==> config.mk <==
export PLATFORM = asap7
export DESIGN_NAME = shift_sequencer
export DESIGN_NICKNAME = d
export VERILOG_FILES = /design/src/rtl/shift_pkg.sv /design/src/rtl/shift_stage.sv /design/src/rtl/shift_sequencer.sv
export SDC_FILE = /design/constraint.sdc
export NUM_CORES = 1
export LEC_CHECK = 0
export BUFFER_PORTS_ARGS = -buffer_cell BUFx2_ASAP7_75t_R
export CAP_MARGIN = 20
export CORE_AREA = 2 2 18.4 15.3
export CORNER = TC
export DETAILED_ROUTE_END_ITERATION = 6
export DIE_AREA = 0 0 20.4 17.3
export PLACE_DENSITY = 0.75
export SYNTH_ARGS = -nofsm -noshare
export SYNTH_HDL_FRONTEND = slang
export SYNTH_SLANG_ARGS = --single-unit
export TNS_END_PERCENT = 50
==> constraint.sdc <==
# times in ps, capacitances in fF
create_clock -name clk -period 460 [get_ports clk]
set_clock_uncertainty 5 [all_clocks]
set_input_delay 0 -clock clk [delete_from_list [all_inputs] [get_ports clk]]
set_output_delay 0 -clock clk [all_outputs]
set_load 2 [all_outputs]
==> src/rtl/shift_pkg.sv <==
// Shared definitions for the multi-cycle shift unit: op encodings, FSM states
// and default operand geometry.
package shift_pkg;

  localparam int DEF_WIDTH  = 32;
  localparam int DEF_LEVELS = $clog2(DEF_WIDTH);

  typedef enum logic [1:0] {
    SLL  = 2'b00,
    SRL  = 2'b01,
    SRA  = 2'b10,
    ROTR = 2'b11
  } shift_op_e;

  typedef enum logic [1:0] {
    IDLE  = 2'b00,
    SHIFT = 2'b01,
    DONE  = 2'b10
  } shift_state_e;

endpackage

==> src/rtl/shift_stage.sv <==
// Single shared shift level: moves acc by 2^lvl positions with the fill
// appropriate to the operation. Purely combinational.
module shift_stage
  import shift_pkg::*;
#(
  parameter int WIDTH  = DEF_WIDTH,
  parameter int LEVELS = $clog2(WIDTH),
  parameter int LVL_W  = $clog2(LEVELS)
) (
  input  logic [WIDTH-1:0] acc,
  input  logic [1:0]       op,
  input  logic             sign,
  input  logic [LVL_W-1:0] lvl,
  output logic [WIDTH-1:0] shifted
);

  always_comb begin
    shifted = acc;
    // Each level is a fixed-distance shift; lvl just picks which one is used.
    for (int k = 0; k < LEVELS; k++) begin
      if (lvl == LVL_W'(k)) begin
        case (shift_op_e'(op))
          SLL:     shifted = acc << (1 << k);
          SRL:     shifted = acc >> (1 << k);
          SRA:     shifted = (acc >> (1 << k)) |
                             ({WIDTH{sign}} & ~({WIDTH{1'b1}} >> (1 << k)));
          default: shifted = (acc >> (1 << k)) | (acc << (WIDTH - (1 << k)));
        endcase
      end
    end
  end

endmodule

==> src/rtl/shift_sequencer.sv <==
// Multi-cycle shifter: one logarithmic level per clock through shift_stage,
// fixed latency with a start/done handshake.
module shift_sequencer
  import shift_pkg::*;
#(
  parameter int WIDTH  = DEF_WIDTH,
  parameter int LEVELS = $clog2(WIDTH)
) (
  input  logic              clk,
  input  logic              rst,
  input  logic              start,
  input  logic [1:0]        op,
  input  logic [WIDTH-1:0]  data_in,
  input  logic [LEVELS-1:0] shamt,
  output logic              busy,
  output logic              done,
  output logic [WIDTH-1:0]  result,
  output logic [1:0]        dbg_state
);

  localparam int LVL_W = $clog2(LEVELS);

  // Handshake: start is sampled only in IDLE; done pulses for exactly one
  // cycle when result updates; busy is high for every SHIFT cycle.
  shift_state_e      state_q, state_d;
  logic [WIDTH-1:0]  acc_q, acc_d;
  logic [1:0]        op_q, op_d;
  logic [LEVELS-1:0] shamt_q, shamt_d;
  logic              sign_q, sign_d;
  logic [LVL_W-1:0]  lvl_q, lvl_d;
  logic [WIDTH-1:0]  result_q, result_d;
  logic              busy_q, busy_d;
  logic              done_q, done_d;
  logic [WIDTH-1:0]  stage_out;

  shift_stage #(
    .WIDTH (WIDTH),
    .LEVELS(LEVELS),
    .LVL_W (LVL_W)
  ) u_stage (
    .acc    (acc_q),
    .op     (op_q),
    .sign   (sign_q),
    .lvl    (lvl_q),
    .shifted(stage_out)
  );

  always_comb begin
    state_d  = state_q;
    acc_d    = acc_q;
    op_d     = op_q;
    shamt_d  = shamt_q;
    sign_d   = sign_q;
    lvl_d    = lvl_q;
    result_d = result_q;
    busy_d   = 1'b0;
    done_d   = 1'b0;
    case (state_q)
      IDLE: begin
        if (start) begin
          acc_d   = data_in;
          op_d    = op;
          shamt_d = shamt;
          sign_d  = data_in[WIDTH-1];
          lvl_d   = '0;
          busy_d  = 1'b1;
          state_d = SHIFT;
        end
      end
      SHIFT: begin
        busy_d = 1'b1;
        if (shamt_q[lvl_q]) acc_d = stage_out;
        lvl_d = lvl_q + 1'b1;
        if (lvl_q == LVL_W'(LEVELS - 1)) begin
          busy_d   = 1'b0;
          done_d   = 1'b1;
          result_d = acc_d;
          state_d  = DONE;
        end
      end
      DONE:    state_d = IDLE;
      default: state_d = IDLE;
    endcase
  end

  always_ff @(posedge clk or posedge rst) begin
    if (rst) begin
      state_q  <= IDLE;
      acc_q    <= '0;
      op_q     <= '0;
      shamt_q  <= '0;
      sign_q   <= 1'b0;
      lvl_q    <= '0;
      result_q <= '0;
      busy_q   <= 1'b0;
      done_q   <= 1'b0;
    end else begin
      state_q  <= state_d;
      acc_q    <= acc_d;
      op_q     <= op_d;
      shamt_q  <= shamt_d;
      sign_q   <= sign_d;
      lvl_q    <= lvl_d;
      result_q <= result_d;
      busy_q   <= busy_d;
      done_q   <= done_d;
    end
  end

  assign busy      = busy_q;
  assign done      = done_q;
  assign result    = result_q;
  assign dbg_state = state_q;

endmodule

Word-level counts from Yosys, hierarchy flattened
Cells that the tools add are included.
W data, S select, Z words.
Word-level totals
  logic and storage cells: 63
  flip-flop bits (word level): 79
Operators by class
  muxes and demuxes: 25
  reductions and logical operators: 8
  order comparisons: 1
  bitwise operators: 10
  eq/ne operators: 9
  $add $sub $neg: 1
Operator list (number)
  $pmux W32 S3: 5
  $mux W32: 7
  $or A16 B32 Y32: 2
  $or A24 B32 Y32: 2
  $or A28 B32 Y32: 2
  $or A30 B32 Y32: 2
  $or A31 B32 Y32: 2
  $pmux W32 S2: 1
  $reduce_and A2 Y1: 4
  $eq A3 B2 Y1 const B: 2
  $pmux W3 S2: 1
  $mux W1: 5
  $eq A2 B1 Y1 const B: 2
  $logic_not A2 Y1: 2
  $lt A3 B4 Y1 const B: 1
  $mux W2: 2
  $ne A2 B2 Y1 const B: 2
  $pmux W2 S2: 1
  $add A3 B1 Y3 const B: 1
  $bmux W1 S3: 1
  $eq A3 B1 Y1 const B: 1
  $eq A3 B3 Y1 const B: 1
  $logic_not A3 Y1: 1
  $mux W3: 1
  3 further kinds: 3

Longest topological paths before layout
Gate-level depths: netlist of run 1.
  word-level depth: 9
  gate-level depth with buffers: 9
  depth with buffers taken out: 7

By module
From an unflattened synthesis of run 1, not the netlist that was laid out.
Unflattened totals
  cell total of the unflattened synthesis: 945
  area, all modules: 108.752 um^2
By module, submodules not included
  shift_sequencer: times used 1, seq. area each 29.947 um^2, area an instance 64.371 um^2, cells an instance 490
  shift_stage: times used 1, seq. area each 0.000 um^2, area an instance 44.382 um^2, cells an instance 455

Worst setup path before layout of run 1
OpenSTA, ideal clock, no wires.
  path kind: register to register
  start point: reg op_q[0]
  end point: reg result_q[20], in the netlist result[20]
  stages on the path, launching flop included: 9
  arrival time: 289.3 ps
  period minus slack after synthesis: 322.8 ps
  library setup time: 28.5 ps
  path slack: 137.2 ps
  path through: DFFASRHQNx1 BUFx3 BUFx2 AND3x1 AO21x1 AO21x1 OA211x2 OR4x1 AOI22x1
On the way
  cells in the longest elaborated chain, start to end: 8
  elaborated cells between the ends (all ways): 14
  classes of those cells: eq/ne (2); mux (11); reduce/logical (1)
Ends and longest elaborated chain
  start: declaration: RTL line shift_sequencer.sv:27  | logic [1:0] op_q, op_d;
  start signal: assignment: RTL line shift_sequencer.sv:100  | op_q <= op_d;
  $eq A2 B2 Y1, or another cell as far along: RTL line shift_stage.sv:22  | case (shift_op_e'(op))
  $pmux W32 S3: RTL line shift_stage.sv:22
  $mux W32 (4 in a row): RTL line shift_stage.sv:21  | if (lvl == LVL_W'(k)) begin
  $mux W32 (*): RTL line shift_stage.sv:21
  $mux W32 (*): RTL line shift_sequencer.sv:72  | if (shamt_q[lvl_q]) acc_d = stage_out;
  end signal: assignment: RTL line shift_sequencer.sv:104  | result_q <= result_d;
  end: declaration: RTL line shift_sequencer.sv:31  | logic [WIDTH-1:0] result_q, result_d;
Mark *: on every way between the ends. The rest lies on a longest branch, timed or not.
A chain may end at the register's enable or synchronous reset.

Worst setup path in the final report of run 1
  start point: reg lvl_q[2]
  end point: reg acc_q[2]
On the way
  cells in the longest elaborated chain, start to end: 8
  elaborated cells between the ends (all ways): 14
  classes of those cells: eq/ne (4); mux (9); reduce/logical (1)
Ends and longest elaborated chain
  start: declaration: RTL line shift_sequencer.sv:30  | logic [LVL_W-1:0] lvl_q, lvl_d;
  start signal: assignment: RTL line shift_sequencer.sv:103  | lvl_q <= lvl_d;
  $logic_not A3 Y1: RTL line shift_stage.sv:21
  $mux W32 (5 in a row): RTL line shift_stage.sv:21
  $mux W32 (*): RTL line shift_sequencer.sv:72
  $pmux W32 S2 (*): RTL line shift_sequencer.sv:58  | case (state_q)
  end signal: assignment: RTL line shift_sequencer.sv:89  | acc_q <= '0;
  end signal: assignment: RTL line shift_sequencer.sv:99  | acc_q <= acc_d;
  end: declaration: RTL line shift_sequencer.sv:26  | logic [WIDTH-1:0] acc_q, acc_d;
Mark *: on every way between the ends. The rest lies on a longest branch, timed or not. The select of a mux whose other input is x is not followed.

==> flow_summary.yaml, run 1 <==
outcome:
  status: "completed"
timing:
  tightest_slew_ps: 177.9
  fin_crit_ps: 431.6
  max-slew-margin-rel: 0.4442
  period_share: 0.9383
  fin_setup_tns_ps: 0
  final-setup-viol-count: 0
  finalMaxSlewViolations: 0
  setup_slack_ps: 28.36
  rsz0062_at_grt: "no"
  fmax_ghz: 2.317
  hold_viol: 0
floorplanning:
  design.core.area_sq_um: 211.4
  fp-row-count: 48
  die_area_sq_um: 352.9
  die_x_um: 20.40
  ios: 78
  initial_utilization: 0.4974
  die_y_um: 17.30
grt:
  grtUsageTotal: 0.1122
  grt_pass1_wl_um: 5049
  grt_pass1_vias: 8853
  gr-total-overflow: 0
  grt_max_degree: 80
power_and_ir_drop:
  p_leak_nw: 90.76
  p_seq_frac: 0.208
  p_switching_w: 0.001202
  power_density_nw_per_um2: 21060
  switching_share: 0.4643
  comb_power_share: 0.746
  p_int_w: 0.001387
  clkPwrFrac: 0.046
  vdd_drop_max_mv: 8.347
  total_power_w: 0.002589
hold_path:
  holdPathStages: 5
  whs_endpoint: "acc_q[0]$_DFFE_PP0P_"
  holdCritPathClass: "in2reg"
  hold_path.startpoint: "data_in[0]"
setup_path:
  cp_top_family: "buffers and inverters"
  slowest_stage: "DFFASRHQNx1"
  crit_required_ps: 505
  crit_path_max_fanout: 33
  critPathArrivalTime_ps: 476
  endpoint_kind: "flip-flop"
  cp.buffers_inverters: 3
  r2r_cells: 8
  timing.rr.start: "lvl_q[2]$_DFFE_PP0P_"
  cpPeakStageDelay_ps: 98
  path_cells: "INVx1 -> AND2x4 -> AOI221x1 -> BUFx3 -> AND3x1 -> OR3x1 -> OAI22x1 -> BUFx2"
  worst-path-stages: 8
  r2r_end: "acc_q[2]$_DFFE_PP0P_"
  reg2reg_slack_ps: 28
  crit_type: "reg2reg"
  critPathLaunchType: "flip-flop"
clock_tree:
  postCtsSetupBuffers: 0
  cts_resized: 0
  cts_buffers: 9
  clkLatencyLatePin_ps: 68
  clock_sinks: 79
  path_clk_slew_ps: 28
  cts_root_buffer: "BUFx4"
  cts_tree: "built"
  cts_hold_repair.buffers: 129
  htreeDepth: 3
  clk_path_buf_depth: 2
synthesis:
  synth-async-reset-ratio: 1.000
  synth.top_cells.by_count: "169 x AO21x1, 81 x BUFx2, 79 x DFFASRHQNx1"
  ys_warn_count: 1
  synth_cell_types: 39
  synth-seq-cells: 79
  synth_top_area_cell: "DFFASRHQNx1"
  synth_top_area_share: 0.2849
  synthTopCellsByArea: "DFFASRHQNx1 28%, AO21x1 14%, OA211x2 6.7%"
  synthFlopType: "DFFASRHQNx1"
  yosysMostFrequentCell: "AO21x1"
  syn-cell-area_sq_um: 105.1
  avgSynthCellArea_sq_um: 0.1231
  ys_seq_area_frac: 0.2849
  syn-instance-count: 854
layout:
  drive_gt1_frac: 0.4515
  fill_cells: 1102
  antennaDiodeCount: 0
  nets: 1121
  instances_no_fill: 1179
  area_growth_pct: 16.93
placement:
  io_buffers: 77
  dp_hpwl_um: 2288
  gp_congestion: 0.6589
  placed_cells: 1032
  pre_cts_slack_ps: 62.93
job:
  drv_cap: 0
detailed_routing:
  antenna_left: 0
  drc: 0
  via_per_inst: 8.528
  wl_m3_um: 1538
  top_layer: "M7"
  first_pass_iters: 4
  drtIter0Drc: 487
  wl_m4_um: 737
  wl_um: 3392
  wire_per_inst_um: 2.877
  vias: 10060
  m2_length_um: 980
[routing by layer]
| layer | vias up | GRT usage |
|---|---|---|
| M7 | - | 0.001596 |
| M2 | 5110 | 0.2601 |
| M1 | 3484 | - |
| M3 | 1269 | 0.2122 |
| M4 | 178 | 0.05197 |
| M6 | 2 | 0 |
| M5 | 12 | 0.02223 |
[stage by stage]
stage	area (sq um)	hold slack, ps	util
6_report	122.9	2.157	0.5816
5_1_grt	122.9	0.3461	0.5816
4_1_cts	122.3	0.4370	0.5788
3_5_place_dp	111.5	21.25	0.5277
3_3_place_gp	111.5	21.50	0.5277
2_1_floorplan	108.5	2.537	-
[layout by cell type, fill, tap and decap left out, types with 10 or more instances in the layout]
cell type and instances:
OAI21x1 21, OA22x2 25, AND3x1 46, AOI211x1 10
AO222x2 12, OR2x2 29, OA21x2 67, OR3x1 29
AO21x1 169, BUFx2 209, DFFASRHQNx1 79, TIEHIx1 79
OA211x2 60, BUFx3 19, INVx1 69, AOI22x1 12
NAND2x1 26, AND2x2 28
[cells by family (layout without fill, tap and decap cells)]
group                  Yosys count  after routing  synth area share
other                            1             79         0.0004161
flip-flops                      79             79            0.2849
AND/OR/NAND/NOR                176            176            0.1517
AO/OA/AOI/OAI                  423            423            0.4515
XOR/XNOR                         3              3          0.004577
buffers and inverters          172            323            0.1069
[final cells by class]
| type | count | area [sq um] | share of cell area |
|---|---|---|---|
| clock inverter | 5 | 0.4228 | 0.003440 |
| multi-input combinational | 602 | 63.89 | 0.5197 |
| inverter | 75 | 3.368 | 0.02740 |
| timing repair buffer | 233 | 18.05 | 0.1468 |
| tap | 96 | 2.799 | 0.02277 |
| sequential | 79 | 29.95 | 0.2436 |
| clock buffer | 10 | 0.9914 | 0.008065 |
| tie | 79 | 3.455 | 0.02811 |
[registers in the layout, summed over array words and instances, names as in the netlist, 2 cells and up]
name,flops
shamt_q,5
result,32
acc_q,32
op_q,2
lvl_q,3
dbg_state,2
[worst max path at each step]
| stage | start | end | slack [ps] |
|---|---|---|---|
| global placement | dbg_state[0]$_DFFE_PP0P_ | result[30]$_DFFE_PP0P_ | 65 |
| global route | lvl_q[2]$_DFFE_PP0P_ | acc_q[2]$_DFFE_PP0P_ | 22 |
| detailed placement | lvl_q[2]$_DFFE_PP0P_ | result[13]$_DFFE_PP0P_ | 63 |
| finish | lvl_q[2]$_DFFE_PP0P_ | acc_q[2]$_DFFE_PP0P_ | 28 |
| CTS | lvl_q[2]$_DFFE_PP0P_ | acc_q[13]$_DFFE_PP0P_ | 40 |
| floorplan | op_q[0]$_DFFE_PP0P_ | result[20]$_DFFE_PP0P_ | 137 |
[power groups by stage]
| stage | Combinational, W | Sequential [W] | Clock, W |
|---|---|---|---|
| 2_1_floorplan | 0.00166 | 0.000429 | 0 |
| 3_3_place_gp | 0.00176 | 0.000537 | 0 |
| 3_5_place_dp | 0.00177 | 0.000537 | 0 |
| 4_1_cts | 0.00189 | 0.000531 | 0.000120 |
| 5_1_grt | 0.00199 | 0.000541 | 0.000126 |
| 6_report | 0.00193 | 0.000538 | 0.000120 |
[worst reg2reg max path, stage by stage (launching register included)]
cell	delay (ps)
DFFASRHQNx1	98
INVx1	49
AND2x4	44
AOI221x1	35
BUFx3	56
AND3x1	49
OR3x1	35
OAI22x1	17
BUFx2	26
No activity file was read; power rests on OpenSTA's default activity.
==> run 2: changes to the inputs <==
- BUFFER_PORTS_ARGS: -buffer_cell BUFx2_ASAP7_75t_R -> default
- DONT_BUFFER_PORTS: default -> 1
- PLACE_DENSITY: 0.75 -> 0.72
==> flow_summary.yaml, run 2 (synthesis results as in run 1) <==
outcome:
  status: "completed"
detailed_routing:
  drtIter0Drc: 377
  antenna_left: 0
  wl_um: 3411
  drc: 0
  wire_per_inst_um: 2.938
  wl_m3_um: 1622
  m2_length_um: 1051
  wl_m4_um: 649
  first_pass_iters: 4
  via_per_inst: 8.680
  vias: 10080
timing:
  fmax_ghz: 2.228
  max-slew-margin-rel: 0.4516
  period_share: 0.9758
  rsz0062_at_grt: "no"
  hold_viol: 0
  fin_crit_ps: 448.8
  finalMaxSlewViolations: 0
  final-setup-viol-count: 0
  fin_setup_tns_ps: 0
  tightest_slew_ps: 175.5
setup_path:
  r2r_end: "acc_q[18]$_DFFE_PP0P_"
  crit_top_cell: "BUFx2"
  cp.buffers_inverters: 3
  reg2reg_slack_ps: 11
  path_cells: "BUFx3 -> NOR2x1 -> NAND2x1 -> OR3x1 -> OA211x2 -> AOI211x1 -> AO222x2 -> BUFx2 -> BUFx2"
  cpPeakStageDelay_ps: 98
  crit_path_max_fanout: 18
  critPathArrivalTime_ps: 513
  worstSetupStartpoint: "lvl_q[1]$_DFFE_PP0P_"
  timing.rr.start: "lvl_q[1]$_DFFE_PP0P_"
  cp_top_family: "simple AND/OR/NAND/NOR gates"
  r2r_cells: 9
  crit_required_ps: 524
  endpoint_kind: "flip-flop"
  critPathLaunchType: "flip-flop"
  crit_type: "reg2reg"
  slowest_stage: "DFFASRHQNx1"
power_and_ir_drop:
  p_leak_nw: 89.41
  total_power_w: 0.002634
  power_density_nw_per_um2: 21570
  vdd_drop_max_mv: 9.141
hold_path:
  whs_endpoint: "acc_q[0]$_DFFE_PP0P_"
  holdPathStages: 5
  holdCritPathClass: "in2reg"
  hold_path.startpoint: "data_in[0]"
placement:
  gp_congestion: 0.6543
  placed_area_sq_um: 106.0
  io_buffers: 0
  dp_hpwl_um: 2308
grt:
  grt_max_degree: 109
  grt_pass1_wl_um: 5033
  gr-usage-m4: 0.05695
  grtUsageTotal: 0.1125
  grt_pass1_vias: 8614
  grtUsagem3: 0.2181
  gr-total-overflow: 0
  grt_use_m2: 0.2542
  top_usage_layer: "M2"
clock_tree:
  clk_path_buf_depth: 2
  cts_tree: "built"
  cts_root_buffer: "BUFx4"
  htreeDepth: 3
  path_clk_slew_ps: 31
  cts_resized: 0
  cts_buffers: 9
  cts_hold_repair.buffers: 185
  clock_sinks: 79
  clkLatencyLatePin_ps: 71
  postCtsSetupBuffers: 0
layout:
  area_growth_pct: 16.16
  nets: 1102
  fill_cells: 1035
  drive_gt1_frac: 0.4423
  layout_commonest_cell: "BUFx2"
  regArea_sq_um: 29.95
  final_cell_mix: "189 x BUFx2, 169 x AO21x1, 79 x DFFASRHQNx1, 79 x TIEHIx1, 69 x INVx1"
  final_area_sq_um: 122.1
  multiInputGateArea_sq_um: 63.89
  antennaDiodeCount: 0
job:
  drv_cap: 0
floorplanning:
  die_area_sq_um: 352.9
  die_y_um: 17.30
  design.core.area_sq_um: 211.4
  initial_utilization: 0.4974
  fp-row-count: 48
  ios: 78
  die_x_um: 20.40
## run 2: cell types whose count changed in the layout (fill, tap and decap cells not counted), moves of 2 or more
cell | previous run | this run
CKINVDCx6p67 | 0 | 2
BUFx2 | 209 | 189
INVx4 | 4 | 1
INVx6 | 0 | 2
## run 2: worst min-delay path, delay by kind of cell
kind | cells | cell delay [ps]
buf+inv | 4 | 68
compound gates | 1 | 26
## run 2: power breakdown
| part | total (W) | switching [W] | internal [W] |
|---|---|---|---|
| clock | 0.000136 | 0.0000899 | 0.0000462 |
| combinational | 0.00195 | 0.000954 | 0.00100 |
| sequential | 0.000543 | 0.000180 | 0.000363 |
## run 2: worst max path at each step
stage | to | slack [ps] | depth (start not counted)
floorplan | result[20]$_DFFE_PP0P_ | 137 | 8
global placement | acc_q[19]$_DFFE_PP0P_ | 65 | 7
detailed placement | result[2]$_DFFE_PP0P_ | 61 | 8
CTS | acc_q[18]$_DFFE_PP0P_ | 24 | 9
global route | acc_q[18]$_DFFE_PP0P_ | 5 | 9
finish | acc_q[18]$_DFFE_PP0P_ | 11 | 9
## run 2: final cells by class
type                       instances  share of cell area
inverter                          75             0.02758
timing repair buffer             214              0.1336
tie                               79             0.02830
tap                               96             0.02293
sequential                        79              0.2453
multi-input combinational        602              0.5232
clock buffer                       9            0.007522
clock inverter                     7             0.01158
## run 2: stage by stage
step / setup slack [ps] / cells / hold slack (ps) / util
2_1_floorplan: 137.2 / 932 / 2.537 / -
4_1_cts: 24.28 / 1157 / 0.07279 / 0.5764
3_5_place_dp: 61.38 / 956 / 3.365 / 0.5015
6_report: 11.15 / 1161 / 2.043 / 0.5777
5_1_grt: 5.307 / 1161 / 0.1341 / 0.5777
3_3_place_gp: 65.32 / 956 / 2.982 / 0.5015
## run 2: routing by layer
metal | vias up | part of all wire
M1 | 3447 | -
M2 | 5305 | 0.31
M3 | 1194 | 0.48
M4 | 124 | 0.19
M5 | 8 | 0.024
M6 | 0 | 0.0018
M7 | - | 0
==> run 3: changes to the inputs <==
- ABC_AREA: default -> 1
- CORE_AREA: 2 2 18.4 15.3 -> 2 2 18.9 15.7
- DIE_AREA: 0 0 20.4 17.3 -> 0 0 20.9 17.7
==> flow_summary.yaml, run 3 <==
synthesis:
  synth-xor-area-share: 0
  synth_adder_area_share: 0
  ys_seq_area_frac: 0.2677
  synth-async-reset-ratio: 1.000
  avgSynthCellArea_sq_um: 0.1170
  synthTopCellsByArea: "DFFASRHQNx1 27%, OAI21x1 11%, AOI21x1 9.9%"
  synth-compound-area-share: 0.3770
  syn-instance-count: 956
  synth_top_area_share: 0.2677
  synth-seq-cells: 79
  synth_comb_area_leader: "compound AO/OA/AOI/OAI gates"
  syn-cell-area_sq_um: 111.9
  synth_top_area_cell: "DFFASRHQNx1"
  synthSimpleGateAreaFrac: 0.2514
  synthFlopType: "DFFASRHQNx1"
  synth_cell_types: 33
  ys_warn_count: 1
  yosysMostFrequentCell: "INVx1"
  synth.top_cells.by_count: "119 x INVx1, 114 x NOR2x1, 104 x OAI21x1"
layout:
  layout_commonest_cell: "BUFx2"
  drive_gt1_frac: 0.3006
  final_cell_mix: "203 x BUFx2, 117 x INVx1, 114 x NOR2x1"
  antennaDiodeCount: 0
  nets: 1248
  area_growth_pct: 17.47
power_and_ir_drop:
  vdd_drop_max_mv: 6.628
  p_leak_nw: 94.96
  power_density_nw_per_um2: 20470
floorplanning:
  die_x_um: 20.90
  initial_utilization: 0.4918
  die_area_sq_um: 369.9
  die_y_um: 17.70
  fp-row-count: 50
  design.core.area_sq_um: 227.4
  ios: 78
clock_tree:
  cts_hold_repair.buffers: 202
  cts_root_buffer: "BUFx4"
  cts_resized: 0
  htreeDepth: 3
  clock_sinks: 79
  postCtsSetupBuffers: 0
  clk_path_buf_depth: 2
  cts_tree: "built"
  clkLatencyLatePin_ps: 68
  cts_buffers: 9
  path_clk_slew_ps: 27
detailed_routing:
  via_per_inst: 7.584
  vias: 9942
  antenna_left: 0
  wl_um: 3186
  drc: 0
  wire_per_inst_um: 2.430
  drtIter0Drc: 267
  first_pass_iters: 4
setup_path:
  crit_path_max_fanout: 16
  critPathArrivalTime_ps: 476
  r2r_end: "acc_q[7]$_DFFE_PP0P_"
  cp_top_family: "simple AND/OR/NAND/NOR gates"
  worst-path-stages: 11
  crit_required_ps: 506
  critPathCapture: "acc_q[7]$_DFFE_PP0P_"
  slowest_stage: "DFFASRHQNx1"
  cpPeakStageDelay_ps: 109
  critPathLaunchType: "flip-flop"
  timing.rr.start: "lvl_q[0]$_DFFE_PP0P_"
  r2r_cells: 11
  path_cells: "NAND2x2 -> NOR2x1 -> AND2x2 -> NOR2x2 -> BUFx3 -> AOI21x1 -> AOI21x1 -> OAI21x1 -> BUFx2 -> NAND2x1 -> BUFx2"
  crit_type: "reg2reg"
  endpoint_kind: "flip-flop"
  reg2reg_slack_ps: 30
  cp.buffers_inverters: 3
  worstSetupStartpoint: "lvl_q[0]$_DFFE_PP0P_"
timing:
  period_share: 0.9357
  fin_crit_ps: 430.4
  rsz0062_at_grt: "no"
  setup_slack_ps: 29.56
  fin_setup_tns_ps: 0
  finalMaxSlewViolations: 0
  hold_viol: 0
  max-slew-margin-rel: 0.3943
  fmax_ghz: 2.323
  final-setup-viol-count: 0
  tightest_slew_ps: 193.8
placement:
  gp_congestion: 0.6685
  dp_hpwl_um: 2324
  io_buffers: 0
  pre_cts_slack_ps: 59.49
job:
  drv_cap: 0
outcome:
  status: "completed"
grt:
  grt_pass1_wl_um: 4894
  grtUsageTotal: 0.1027
  gr-total-overflow: 0
  grt_pass1_vias: 8851
  grt_max_degree: 52
hold_path:
  holdCritPathClass: "in2reg"
run 3: changes by cell type after synthesis, sizes merged, moves of 23 or more:
cell | previous run | this run
AND2 | 31 | 54
AO21 | 169 | 94
AOI21 | 9 | 95
BUF | 97 | 68
INV | 75 | 124
NAND2 | 27 | 78
NOR2 | 6 | 116
OA211 | 60 | 2
OA22 | 25 | 1
OAI21 | 21 | 104
OR2 | 29 | 0
run 3: layout make-up:
cell class | count | area [sq um]
Sequential cell | 79 | 29.95
Clock inverter | 3 | 0.2624
Multi-Input combinational cell | 684 | 70.30
Tap cell | 100 | 2.916
Inverter | 124 | 5.642
Fill cell | 1261 | 96.05
Tie cell | 79 | 3.455
Clock buffer | 13 | 1.604
Timing Repair Buffer | 229 | 17.26
run 3: metrics by stage:
| step | util | instance area, sq um | hold WS [ps] | power, W | instances |
|---|---|---|---|---|---|
| floorplan | - | 115.3 | 1.329 | 0.002165 | 1034 |
| global placement | 0.5047 | 114.8 | 1.796 | 0.002332 | 1093 |
| detailed placement | 0.5047 | 114.8 | 2.250 | 0.002341 | 1093 |
| CTS | 0.5777 | 131.4 | 7.637 | 0.002658 | 1311 |
| global route | 0.5777 | 131.4 | 7.999 | 0.002785 | 1311 |
| finish | 0.5777 | 131.4 | 10.20 | 0.002689 | 1311 |
run 3: cell families after synthesis:
logic type      Yosys count
compound gates          380
buf+inv                 192
flops                    79
other cells               1
simple gates            304
run 3: worst min path at each step:
stage / start / end / slack [ps] / cells past startpoint
2_1_floorplan: data_in[0] / acc_q[0]$_DFFE_PP0P_ / 1 / 2
3_3_place_gp: data_in[25] / acc_q[25]$_DFFE_PP0P_ / 2 / 2
3_5_place_dp: data_in[5] / acc_q[5]$_DFFE_PP0P_ / 2 / 2
4_1_cts: data_in[23] / acc_q[23]$_DFFE_PP0P_ / 8 / 7
5_1_grt: data_in[8] / acc_q[8]$_DFFE_PP0P_ / 8 / 7
6_report: data_in[8] / acc_q[8]$_DFFE_PP0P_ / 10 / 7
run 3: metal layers:
metal / routed length [um] / vias up / track usage
M6: 2 / 0 / 0
M2: 1119 / 5330 / 0.2440
M1: - / 3581 / -
M5: 91 / 4 / 0.02094
M7: 0 / - / 0
M4: 482 / 104 / 0.03458
M3: 1489 / 923 / 0.2004
run 3: where the power goes:
group | internal [W] | switching, W | total (W)
registers | 0.000357 | 0.0000949 | 0.000452
logic | 0.000836 | 0.00126 | 0.00209
clock network | 0.0000676 | 0.0000777 | 0.000145
total | 0.00126 | 0.00143 | 0.00269
run 3: worst reg2reg max path: stages (launching register included):
cell and delay, ps:
DFFASRHQNx1 109, NAND2x2 40, NOR2x1 38, AND2x2 46
NOR2x2 34, BUFx3 45, AOI21x1 19, AOI21x1 18
OAI21x1 11, BUFx2 20, NAND2x1 9, BUFx2 20
